[config.mk]
export PLATFORM = asap7
export DESIGN_NAME = delay_line_dff
export DESIGN_NICKNAME = d
export VERILOG_FILES = /design/src/rtl/dff_pkg.sv /design/src/rtl/dff_stage.sv /design/src/rtl/delay_line_dff.sv
export SDC_FILE = /design/constraint.sdc
export NUM_CORES = 1
export LEC_CHECK = 0
export BUFFER_PORTS_ARGS = -buffer_cell BUFx2_ASAP7_75t_R
export CORE_MARGIN = 1
export CORE_UTILIZATION = 55
export CORNER = TC
export DETAILED_ROUTE_END_ITERATION = 10
export PLACE_DENSITY = 0.9
export SETUP_SLACK_MARGIN = 15.0
export SYNTH_ARGS = -nofsm -noshare
export SYNTH_HDL_FRONTEND = slang
export SYNTH_SLANG_ARGS = --single-unit
[constraint.sdc]
# times in ps, capacitances in fF
create_clock -name clk -period 360 [get_ports clk]
set_input_delay 36 -clock clk [delete_from_list [all_inputs] [get_ports clk]]
set_output_delay 36 -clock clk [all_outputs]
set_load 5 [all_outputs]
[src/rtl/dff_pkg.sv]
// Shared constants and a ceiling-log2 helper for the delay line and its stages.
// Constant-only package: no state, no timing.
package dff_pkg;

    localparam int DEFAULT_WIDTH = 8;
    localparam int DEFAULT_DEPTH = 4;

    // Smallest r with 2**r >= n; clog2(1) = 0.
    function automatic int clog2(input int n);
        int r;
        r = 0;
        while ((1 << r) < n) begin
            r = r + 1;
        end
        return r;
    endfunction

endpackage

[src/rtl/dff_stage.sv]
// One delay-line stage: data register plus valid bit, one-edge latency.
// No backpressure; en holds the stage, clr_v drops valid while data holds.
module dff_stage
    import dff_pkg::*;
#(
    parameter int               WIDTH     = DEFAULT_WIDTH,
    parameter logic [WIDTH-1:0] RESET_VAL = '0
)(
    input  logic             clk,
    input  logic             rst,
    input  logic             en,
    input  logic             clr_v,
    input  logic [WIDTH-1:0] d,
    input  logic             d_valid,
    output logic [WIDTH-1:0] q,
    output logic             q_valid
);

    logic [WIDTH-1:0] r_dat;
    logic             r_vld;

    always_ff @(posedge clk) begin
        if (rst) begin
            r_dat <= RESET_VAL;
            r_vld <= 1'b0;
        end else if (clr_v) begin
            r_vld <= 1'b0;
        end else if (en) begin
            r_dat <= d;
            r_vld <= d_valid;
        end
    end

    assign q       = r_dat;
    assign q_valid = r_vld;

endmodule

[src/rtl/delay_line_dff.sv]
// Enable-gated shift register of DEPTH (data, valid) stages with a tap mux and occupancy count.
// Latency DEPTH enabled edges; no backpressure, en=0 stalls every stage in place.
module delay_line_dff
    import dff_pkg::*;
#(
    parameter int               WIDTH     = DEFAULT_WIDTH,
    parameter int               DEPTH     = DEFAULT_DEPTH,
    parameter logic [WIDTH-1:0] RESET_VAL = '0,
    localparam int              TW        = (clog2(DEPTH) > 1) ? clog2(DEPTH) : 1,
    localparam int              CW        = clog2(DEPTH + 1)
)(
    input  logic             clk,
    input  logic             rst,
    input  logic             en,
    input  logic             flush,
    input  logic [WIDTH-1:0] d,
    input  logic             d_valid,
    input  logic [TW-1:0]    tap_sel,
    output logic [WIDTH-1:0] q,
    output logic             q_valid,
    output logic [WIDTH-1:0] tap_q,
    output logic             tap_valid,
    output logic [CW-1:0]    occ
);

    logic [WIDTH-1:0] w_din   [DEPTH];
    logic             w_vin   [DEPTH];
    logic [WIDTH-1:0] w_stage [DEPTH];
    logic             w_vld   [DEPTH];
    logic [CW-1:0]    r_occ;
    logic [WIDTH-1:0] w_tap_q;
    logic             w_tap_valid;

    assign w_din[0] = d;
    assign w_vin[0] = d_valid;

    for (genvar g = 0; g < DEPTH; g++) begin : g_stage
        if (g > 0) begin : g_link
            assign w_din[g] = w_stage[g-1];
            assign w_vin[g] = w_vld[g-1];
        end

        dff_stage #(
            .WIDTH     (WIDTH),
            .RESET_VAL (RESET_VAL)
        ) u_stage (
            .clk     (clk),
            .rst     (rst),
            .en      (en),
            .clr_v   (flush),
            .d       (w_din[g]),
            .d_valid (w_vin[g]),
            .q       (w_stage[g]),
            .q_valid (w_vld[g])
        );
    end

    // Entry and exit are applied in one update so a simultaneous push and drop leaves occ unchanged.
    always_ff @(posedge clk) begin
        if (rst || flush) begin
            r_occ <= '0;
        end else if (en) begin
            r_occ <= r_occ + CW'(d_valid) - CW'(w_vld[DEPTH-1]);
        end
    end

    // Out-of-range selects fall through to the reset value; a single stage ignores tap_sel.
    always_comb begin
        w_tap_q     = RESET_VAL;
        w_tap_valid = 1'b0;
        for (int i = 0; i < DEPTH; i++) begin
            if (DEPTH == 1 || int'(tap_sel) == i) begin
                w_tap_q     = w_stage[i];
                w_tap_valid = w_vld[i];
            end
        end
    end

    assign q         = w_stage[DEPTH-1];
    assign q_valid   = w_vld[DEPTH-1];
    assign tap_q     = w_tap_q;
    assign tap_valid = w_tap_valid;
    assign occ       = r_occ;

endmodule

==> results by group, run 1 <==
Run status
  • Status: complete, no violations

Logic synthesis
  • Cells after Synth: 227
  • Synth Warn #: 1
  • Syn Std Cell Area: 29.22 um^2
  • Synth area leaders: DFFHQNx1, OA211x2, AO21x1
  • Most common cell in the netlist: OA211x2
  • Compound-Gate Fraction of Synth Area: 34.98%
  • Largest area contributor in the netlist: DFFHQNx1
  • Synth Flop Type: DFFHQNx1
  • Simple logic cell fraction of the synthesized area: 10.98%
  • Synth async-reset ratio: 0%
  • Adder-Cell Fraction of Synth Area: 0.6986%
  • Seq cells post-synth: 39
  • Synth top cells by count: OA211x2, DFFHQNx1, INVx1, AO21x1, NAND2x1
  • XOR/XNOR Fraction of Synth Area: 1.098%
  • Syn Nets: 243
  • Post-synth cell types: 24
  • Main combinational cell family by area after synthesis: compound AO/OA/AOI/OAI gates
  • Synth top area share: 38.92%
  • Sequential area share after synthesis: 38.92%
  • Synth Area per Inst: 0.1287 um^2

Finish
  • Share of layout cells above drive strength 1: 40.71%
  • Total Nets Final: 268
  • Area Growth Syn to Fin: 9.582%
  • ANT cells: 0

Routing
  • Detailed Routing Iterations Pass 1: 3
  • M4 Routed Length: 46 um
  • Residual DRC: 0
  • DRT Wirelength: 496 um
  • Antenna viol nets, final: 0
  • Total vias in the final route: 2012
  • DR WL M3: 229 um
  • Vias per cell: 6.597
  • WL/cell: 1.626 um
  • 1st-iter DRT viols: 73
  • M2 Routed Length: 201 um

Worst setup path
  • Setup slack, reg-to-reg: 109 ps
  • Worst r2r path cells: 7
  • Critical-path cell list: BUFx2 -> NAND2x1 -> OA211x2 -> AO21x2 -> BUFx2
  • Critical Path Sink Type: output port
  • Crit start category: input pin
  • Combined buffer and inverter count along the critical path: 2
  • Arr. time, crit path: 231 ps
  • R2R Path End: occ[2]$_SDFFE_PP0P_
  • Critical Path Most Common Cell: BUFx2
  • Crit path largest cell delay: 71 ps
  • Critical Path RT: 324 ps
  • R2r startpoint: g_stage[3].u_stage.q_valid$_SDFFE_PP0P_
  • CP max-delay cell: BUFx2
  • Crit path kind: input pin to output port
  • Crit Path Max Fanout: 36
  • Crit-path leading delay family: buffers and inverters

Global routing
  • Vias in the first global route: 1897
  • Grt ovf: 0
  • Largest net degree at the start of global routing: 37
  • GRT Util Overall: 7.322%
  • Global-route wire length before repair: 833 um

Pwr
  • Clock power share: 27.0%
  • Sw frac: 29.38%
  • Total Power: 0.2774 mW
  • PwrDens: 8665 nW/um^2
  • IR drop worst, VDD: 2.176 mV
  • Leakage power: 26.90 nW
  • Logic pwr share: 22.1%
  • Net Switching: 0.08151 mW
  • Flop pwr share: 50.9%
  • Internal power: 0.1959 mW

Min path
  • Hold Path Class: input pin to register
  • Worst hold start: rst
  • Hold EP: g_stage[2].u_stage.q[4]$_SDFFE_PP0P_
  • Hold depth: 2

Clocking
  • Hold_buf cts: 0
  • Clock buffer count from CTS: 5
  • Clk Tree Root Cell: BUFx2
  • Longest Clk Path Bufs: 2
  • TritonCTS clock tree: done
  • Worst skew pair latency: 54 ps
  • CTS H-tree lvls: 2
  • Post-CTS setup buffer count: 0
  • PostCTS Resize Cnt: 0
  • Clock-pin slew on the worst setup and hold paths: 39 ps
  • CTS sink cnt: 39

STA
  • Final period utilization: 74.26%
  • Setup violations, final: 0
  • Crit path time final: 267.3 ps
  • Setup_tns: 0 ps
  • Pins over their slew limit: 0
  • Post-Route Skew: 5.419 ps
  • Slew Limit Headroom: 50.76%
  • Tightest Pin Transition: 157.6 ps
  • F_max: 3.741 GHz
  • Post-route setup slack: 92.68 ps
  • Endpoints failing hold: 0
  • RSZ-0062 raised after global routing: no

Die
  • Core Area: 50.80 um^2
  • Io pins: 36
  • Die H: 9.288 um
  • Starting Density: 57.52%
  • FP Rows: 26
  • Die area: 86.27 um^2
  • Die X: 9.288 um

Place
  • GP Congestion: 0.5005
  • PortBufs: 35
  • Final HPWL from detailed placement: 345.5 um
  • Setup WS pre-CTS: 98.91 ps

Job
  • Max Cap Violations: 0
==> flip-flops by register name (all words and copies together) (netlist names) <==
name	count
g_stage.u_stage.q	32
g_stage.u_stage.q_valid	4
occ	3
==> power by group through the flow <==
stage               clock [mW]  combinational [mW]  sequential, mW
finish                  0.0750              0.0612           0.141
global route            0.0792              0.0641           0.142
CTS                     0.0754              0.0614           0.141
detailed placement           0              0.0612           0.147
global placement             0              0.0606           0.147
floorplan                    0              0.0547           0.146
==> area by class of cell <==
| class | count | area (um^2) |
|---|---|---|
| Clock buffer | 7 | 0.6853 |
| Clock inverter | 1 | 0.07290 |
| Fill cell | 271 | 18.78 |
| Inverter | 37 | 1.779 |
| Multi-Input combinational cell | 133 | 13.95 |
| Sequential cell | 39 | 11.37 |
| Tap cell | 52 | 1.516 |
| Timing Repair Buffer | 36 | 2.639 |
==> metrics by stage <==
step	area [um^2]	hold WS (ps)	std cells	util (%)
global route	32.02	0.2204	305	63.03
floorplan	29.22	53.09	227	-
detailed placement	31.26	64.34	297	61.54
global placement	31.26	64.04	297	61.54
CTS	32.02	1.636	305	63.03
finish	32.02	0.6673	305	63.03
==> worst register-to-register path: cells and delay by family, from the launching register on <==
kind	cells	stage delay [ps]
adder cells (fa/ha/maj)	1	24
buffers and inverters	1	25
AND/OR/NAND/NOR	2	56
XOR/XNOR	1	43
flip-flops	1	66
AO/OA/AOI/OAI	2	26
==> worst max path at each step <==
stage	start	end	cells past startpoint
after floorplan	g_stage[3].u_stage.q_valid$_SDFFE_PP0P_	occ[2]$_SDFFE_PP0P_	7
after CTS	g_stage[2].u_stage.q[5]$_SDFFE_PP0P_	tap_q[5]	4
after detailed placement	tap_sel[1]	tap_valid	5
after global routing	g_stage[2].u_stage.q[4]$_SDFFE_PP0P_	tap_q[4]	4
after global placement	tap_sel[1]	tap_valid	5
final	tap_sel[1]	tap_valid	5
==> layer usage <==
metal | track usage (%) | part of all wire (%) | vias to the layer above
M7 | 0 | 0 | -
M3 | 14.04 | 46 | 119
M5 | 2.349 | 3.6 | 0
M2 | 16.35 | 41 | 1050
M4 | 3.047 | 9.3 | 21
M6 | 0 | 0 | 0
M1 | - | - | 822
==> logic make-up (layout without fill, tap and decap cells) <==
| kind of cell | after synthesis | after routing |
|---|---|---|
| compound gates | 94 | 94 |
| buf+inv | 55 | 81 |
| flops | 39 | 39 |
| simple gates | 36 | 36 |
| xor+xnor | 2 | 2 |
| fa+ha+maj | 1 | 1 |
==> layout by cell type (no fill, tap or decap), drive strengths merged <==
master and instances:
AND2 2, AND3 7, AO21 40, AOI211 5
BUF 43, DFFHQN 39, FA 1, INV 38
NAND2 15, NOR2 10, OA211 41, OAI21 8
OR3 2, XNOR2 1, XOR2 1
Note: power is estimated with default switching activity, not from simulation.
==> inputs of run 2 (changes only) <==
--- a/config.mk
+++ b/config.mk
@@ -7,10 +7,10 @@
 export LEC_CHECK = 0
 export BUFFER_PORTS_ARGS = -buffer_cell BUFx2_ASAP7_75t_R
 export CORE_MARGIN = 1
-export CORE_UTILIZATION = 55
+export CORE_UTILIZATION = 51
 export CORNER = TC
 export DETAILED_ROUTE_END_ITERATION = 10
-export PLACE_DENSITY = 0.9
+export PLACE_DENSITY = 0.88
 export SETUP_SLACK_MARGIN = 15.0
 export SYNTH_ARGS = -nofsm -noshare
 export SYNTH_HDL_FRONTEND = slang
==> constraint.sdc (replaced) <==
# times in ps, capacitances in fF
create_clock -name clk -period 230 [get_ports clk]
set_input_delay 23 -clock clk [delete_from_list [all_inputs] [get_ports clk]]
set_output_delay 23 -clock clk [all_outputs]
set_load 5 [all_outputs]
==> run 2 against run 1 <==
Critical endpoint unchanged. Sequential power increased by 56%. Count of clock-buffer cells in the layout is the same. Combinational power up 83%. Sequential share of layout area is 2.9 points lower. Register-to-register slack worse by 110 ps. Flip-flop and latch count unchanged. First-iteration DRC count fell by 66%. Highest routed layer unchanged. Non-clock buffer count increased by 24. Clock power rose by 56%. Power rose by 62%. Die area grew 6.1%. The flow now finishes with violations (negative setup slack). Core utilization grew 0.65 points.
==> results by group, run 2 (same netlist as run 1, synthesis figures left out) <==
Run status
  • Status: finished with violations
  • Failing checks: negative setup slack

Clocking
  • CTS H-tree lvls: 2 (unchanged)
  • CTS sink cnt: 39 (unchanged)
  • Worst skew pair latency: 54 ps (about the same)
  • Longest Clk Path Bufs: 2 (unchanged)
  • Clk Tree Root Cell: BUFx2
  • Clock-pin slew on the worst setup and hold paths: 38 ps (about the same)
  • Clock buffer count from CTS: 5 (unchanged)
  • TritonCTS clock tree: done

STA
  • F_max: 4.200 GHz
  • Post-route setup slack: -8.121 ps (-100.8 ps)
  • Tightest Pin Transition: 115.7 ps (-41.91 ps)
  • Post-Route Skew: 5.418 ps (-0.0009000 ps)
  • Slew Limit Headroom: 63.85% (+13 points)
  • Setup_tns: -50.86 ps (-50.86 ps)
  • Setup violations, final: 10 (+10)
  • Final period utilization: 103.5%
  • Hold WS: 2.469 ps (+1.802 ps)
  • Crit path time final: 238.1 ps
  • RSZ-0062 raised after global routing: yes
  • Endpoints failing hold: 0 (unchanged)
  • Pins over their slew limit: 0 (unchanged)

Place
  • Placed cells: 304 (+2.4%)
  • Final HPWL from detailed placement: 340.7 um (-1.4%)
  • Post-place instance area: 31.84 um^2 (+1.9%)
  • PortBufs: 35 (unchanged)
  • GP Congestion: 0.4998 (-0.14%)
  • Setup WS pre-CTS: -4.133 ps (-103.0 ps)

Pwr
  • IR drop worst, VDD: 3.496 mV (+61%)
  • Total Power: 0.4494 mW (+62%)
  • PwrDens: 12900 nW/um^2 (+49%)
  • Leakage power: 31.78 nW (+18%)

Finish
  • Final core occ: 63.68% (+0.65 points)
  • Max reg flops: 32 (unchanged)
  • Commonest cells after routing, fill and taps aside: OA211x2, BUFx2, DFFHQNx1, INVx1, AO21x1
  • Flip-flop and latch area: 11.37 um^2 (unchanged)
  • Total Nets Final: 292 (+9.0%)
  • ANT cells: 0 (unchanged)
  • Post-route cell area: 34.85 um^2 (+8.8%)
  • Commonest non-fill, non-tap cell in the layout: OA211x2
  • Fill count: 291 (+7.4%)
  • Share of layout cells above drive strength 1: 46.57% (+5.9 points)
  • Area Growth Syn to Fin: 19.26%
  • Area occupied by multi-input gates: 13.95 um^2 (unchanged)
  • Post-Layout Cell Count: 331 (+8.5%)

Global routing
  • Global-route wire length before repair: 832 um (-0.12%)
  • Vias in the first global route: 2040 (+7.5%)
  • Grt ovf: 0 (unchanged)
  • Largest net degree at the start of global routing: 37 (unchanged)
  • GRT Util Overall: 7.082% (-0.24 points)

Die
  • Io pins: 36 (unchanged)
  • Die area: 91.57 um^2 (+6.1%)
  • Die H: 9.569 um (+3.0%)
  • Die X: 9.569 um (+3.0%)
  • Core Area: 54.72 um^2 (+7.7%)
  • Starting Density: 53.40% (-4.1 points)
  • FP Rows: 27 (+3.8%)

Routing
  • WL/cell: 1.502 um (-7.7%)
  • Antenna viol nets, final: 0 (unchanged)
  • Residual DRC: 0 (unchanged)
  • 1st-iter DRT viols: 25 (-66%)
  • Detailed Routing Iterations Pass 1: 4 (+1)
  • Vias per cell: 6.420 (-2.7%)
  • DRT Wirelength: 497 um (+0.20%)
  • Total vias in the final route: 2125 (+5.6%)

Min path
  • Hold Path Class: input pin to register
  • Hold depth: 3 (+1)

Worst setup path
  • Crit Path Max Fanout: 3 (-92%)
  • Worst r2r path cells: 7 (unchanged)
  • Critical Path RT: 207 ps (-117 ps)
  • Crit start category: register
  • Arr. time, crit path: 215 ps (-16 ps)
  • Critical Path Sink Type: output port
  • Crit path kind: register to output port

Job
  • Max Cap Violations: 0 (unchanged)
-- run 2: worst paths after layout --
check / slack, ps / from / endpoint
setup / recovery: -8 / g_stage[3].u_stage.q_valid$_SDFFE_PP0P_ / tap_valid
setup reg to reg: -3 / g_stage[3].u_stage.q_valid$_SDFFE_PP0P_ / occ[2]$_SDFFE_PP0P_
hold reg to reg: 70 / occ[2]$_SDFFE_PP0P_ / occ[2]$_SDFFE_PP0P_
hold / removal: 2 / rst / g_stage[2].u_stage.q[2]$_SDFFE_PP0P_
-- run 2: final cells by class --
cell class	instances	share of cell area (%)
multi-input combinational	133	40.04
clock inverter	1	0.2092
timing repair buffer	60	15.44
tap	54	4.519
sequential	39	32.64
inverter	37	5.188
clock buffer	7	1.967
-- run 2: report_power, final --
group          total (mW)  switching [mW]  leakage [nW]  internal, mW
Clock               0.117          0.0669         0.861        0.0499
Combinational       0.112          0.0562          22.2        0.0560
Sequential          0.220         0.00705          8.75         0.213
Total               0.449           0.130          31.8         0.319
-- run 2: timing repair --
item / in CTS / in global routing
setup buffers: 7 / 2
pin swaps: 12 / 4
endpoints found under the hold margin: 14 / 0
hold buffers: 10 / 0
resized for setup: 28 / 2
endpoints found under the setup margin: 10 / 11
-- run 2: critical path: stages, from the launching register on --
cell      delay (ps)
DFFHQNx1          65
INVx2             11
BUFx3             19
AO21x1            20
AO21x2            25
BUFx6f            20
-- run 2: metal layers --
layer	share of wire, %	routed length (um)	vias up	global-route usage (%)
M3	49	242	125	14.39
M5	4.8	24	0	3.455
M7	0	0	-	0
M2	36	180	1104	14.43
M4	9.9	49	26	2.251
M6	0	0	0	0
M1	-	-	870	-
==> inputs of run 3 (changes only) <==
==> constraint.sdc (replaced) <==
# times in ps, capacitances in fF
create_clock -name clk -period 230 [get_ports clk]
set_input_delay 23 -clock clk [delete_from_list [all_inputs] [get_ports clk]]
set_output_delay 23 -clock clk [all_outputs]
set_load 0.5 [all_outputs]
==> run 3 against run 2 <==
The flow still finishes with violations (negative setup slack). Non-clock buffer count up 9. Core utilization grew 1.5 points. Via count grew 7.3%. Combinational power decreased by 12%. Wire length grew 12%. Clock skew is 0.060 ps lower. Fmax increased by 0.34%. Sequential power is essentially flat. Die area unchanged. Count of clock-buffer cells in the layout unchanged. Final cell count rose by 2.7%.
==> results by group, run 3 (same netlist as run 1, synthesis figures left out) <==
Run status
  • Status: finished with violations
  • Failing checks: negative setup slack

Global routing
  • Grt ovf: 0 (unchanged)
  • Global-route wire length before repair: 884 um (+6.3%)
  • Vias in the first global route: 2001 (-1.9%)
  • GRT Util Overall: 7.695% (+0.61 points)
  • Largest net degree at the start of global routing: 33 (-11%)

Die
  • Starting Density: 53.40% (unchanged)
  • Die area: 91.57 um^2 (unchanged)
  • FP Rows: 27 (unchanged)
  • Die H: 9.569 um (unchanged)
  • Io pins: 36 (unchanged)
  • Die X: 9.569 um (unchanged)
  • Core Area: 54.72 um^2 (unchanged)

STA
  • Slew Limit Headroom: 61.48% (-2.4 points)
  • Crit path time final: 237.3 ps (-0.8105 ps)
  • Setup violations, final: 10 (unchanged)
  • Post-route setup slack: -7.310 ps (+0.8105 ps)
  • F_max: 4.214 GHz (+0.34%)
  • RSZ-0062 raised after global routing: yes
  • Endpoints failing hold: 0 (unchanged)
  • Post-Route Skew: 5.358 ps (-0.05987 ps)
  • Tightest Pin Transition: 123.3 ps (+7.607 ps)
  • Pins over their slew limit: 0 (unchanged)
  • Final period utilization: 103.2% (-0.35 points)

Place
  • Placed cells: 306 (+0.66%)
  • PortBufs: 35 (unchanged)
  • GP Congestion: 0.5032 (+0.68%)
  • Setup WS pre-CTS: -0.6820 ps (+3.451 ps)
  • Final HPWL from detailed placement: 366.8 um (+7.7%)

Min path
  • Hold Path Class: input pin to register

Routing
  • Total vias in the final route: 2280 (+7.3%)
  • Detailed Routing Iterations Pass 1: 2 (-2)
  • Antenna viol nets, final: 0 (unchanged)
  • DRT Wirelength: 558 um (+12%)
  • Vias per cell: 6.706 (+4.5%)
  • Residual DRC: 0 (unchanged)
  • Max Used Layer: M5
  • M4 Routed Length: 64 um (+31%)
  • M2 Routed Length: 197 um (+9.4%)
  • WL/cell: 1.641 um (+9.3%)
  • 1st-iter DRT viols: 60 (+140%)
  • DR WL M3: 278 um (+15%)

Clocking
  • CTS H-tree lvls: 2 (unchanged)
  • TritonCTS clock tree: done
  • Clk Tree Root Cell: BUFx2
  • Longest Clk Path Bufs: 2 (unchanged)
  • Clock-pin slew on the worst setup and hold paths: 42 ps (+4 ps)
  • Worst skew pair latency: 56 ps (+2 ps)
  • Clock buffer count from CTS: 5 (unchanged)
  • CTS sink cnt: 39 (unchanged)

Worst setup path
  • Crit path largest cell delay: 62 ps (-3 ps)
  • Critical Path RT: 207 ps (about the same)
  • Critical-path cell list: INVx1 -> BUFx3 -> AO21x1 -> AO21x2 -> BUFx3
  • Crit Path Max Fanout: 2 (-1)
  • Crit path kind: register to output port
  • CP max-delay cell: DFFHQNx1
  • Critical Path Sink Type: output port
  • Crit start category: register
  • Arr. time, crit path: 214 ps (about the same)
  • Critical Path Most Common Cell: BUFx3

Finish
  • Commonest non-fill, non-tap cell in the layout: BUFx2
  • Area occupied by multi-input gates: 13.95 um^2 (unchanged)
  • Max reg flops: 32 (unchanged)
  • Total Nets Final: 301 (+3.1%)
  • Final core occ: 65.15% (+1.5 points)
  • Commonest cells after routing, fill and taps aside: BUFx2, OA211x2, DFFHQNx1, INVx1, AO21x1
  • Fill count: 282 (-3.1%)
  • Share of layout cells above drive strength 1: 47.55% (+0.98 points)
  • Flip-flop and latch area: 11.37 um^2 (unchanged)
  • Post-Layout Cell Count: 340 (+2.7%)
  • ANT cells: 0 (unchanged)
  • Area Growth Syn to Fin: 22.01%

Job
  • Max Cap Violations: 0 (unchanged)

Pwr
  • Leakage power: 32.69 nW (+2.9%)
  • IR drop worst, VDD: 4.988 mV (+43%)
  • PwrDens: 14230 nW/um^2 (+10%)
## run 3: cell types whose count changed in the layout (fill, tap and decap cells not counted), sizes merged
cell,delta
BUF,+9
## run 3: critical path: cells and delay by family, from the launching register on
family	cells	cell delay (ps)
AO/OA/AOI/OAI	2	45
flip-flops	1	62
buffers and inverters	3	51
## run 3: area by class of cell
class	count	area share (%)
clock inverters	1	0.3272
inverters	37	4.990
flip-flops and latches	39	31.90
well taps	54	4.417
clock buffers	7	3.476
repair buffers	69	15.75
multi-input cells	133	39.14
## run 3: worst paths after layout
path / start / to / slack (ps) / cells after the start
setup / recovery: g_stage[3].u_stage.q_valid$_SDFFE_PP0P_ / tap_valid / -7 / 5
hold / removal: d[1] / g_stage[0].u_stage.q[1]$_SDFFE_PP0P_ / 8 / 3
setup reg to reg: g_stage[3].u_stage.q_valid$_SDFFE_PP0P_ / occ[2]$_SDFFE_PP0P_ / -6 / 7
hold reg to reg: occ[2]$_SDFFE_PP0P_ / occ[2]$_SDFFE_PP0P_ / 69 / 2
## run 3: power by group
group	switching (mW)	leakage [nW]	total, mW	internal [mW]
Sequential	0.00631	8.75	0.219	0.213
Clock	0.0779	1.93	0.189	0.111
Combinational	0.0447	22.0	0.0990	0.0543
Total	0.129	32.7	0.507	0.378
## run 3: what timing repair did
item | in CTS | in global routing
gates resized for setup | 8 | 1
endpoints found under the setup margin | 10 | 11
pin swaps | 9 | 0
hold endpoints to repair | 14 | 3
gates cloned | 0 | 0
setup buffers | 12 | 3
hold buffers | 10 | 1
## run 3: metrics by stage
stage                     total power, mW  hold slack, ps  setup TNS, ps  instance area [um^2]
after detailed placement           0.3157           51.58        -0.6820                 32.05
after global placement             0.3143           52.43              0                 32.05
after CTS                          0.5044          0.2641         -25.41                 35.30
after floorplan                    0.3014           40.09         -6.442                 29.22
after global routing               0.5174           3.905         -96.62                 35.65
final                              0.5074           7.618         -32.21                 35.65
## run 3: routing by layer
metal | global-route usage [%] | vias to the layer above
M1 | - | 888
M2 | 16.52 | 1224
M3 | 15.37 | 145
M4 | 2.894 | 23
M5 | 2.687 | 0
M6 | 0 | 0
M7 | 0 | -
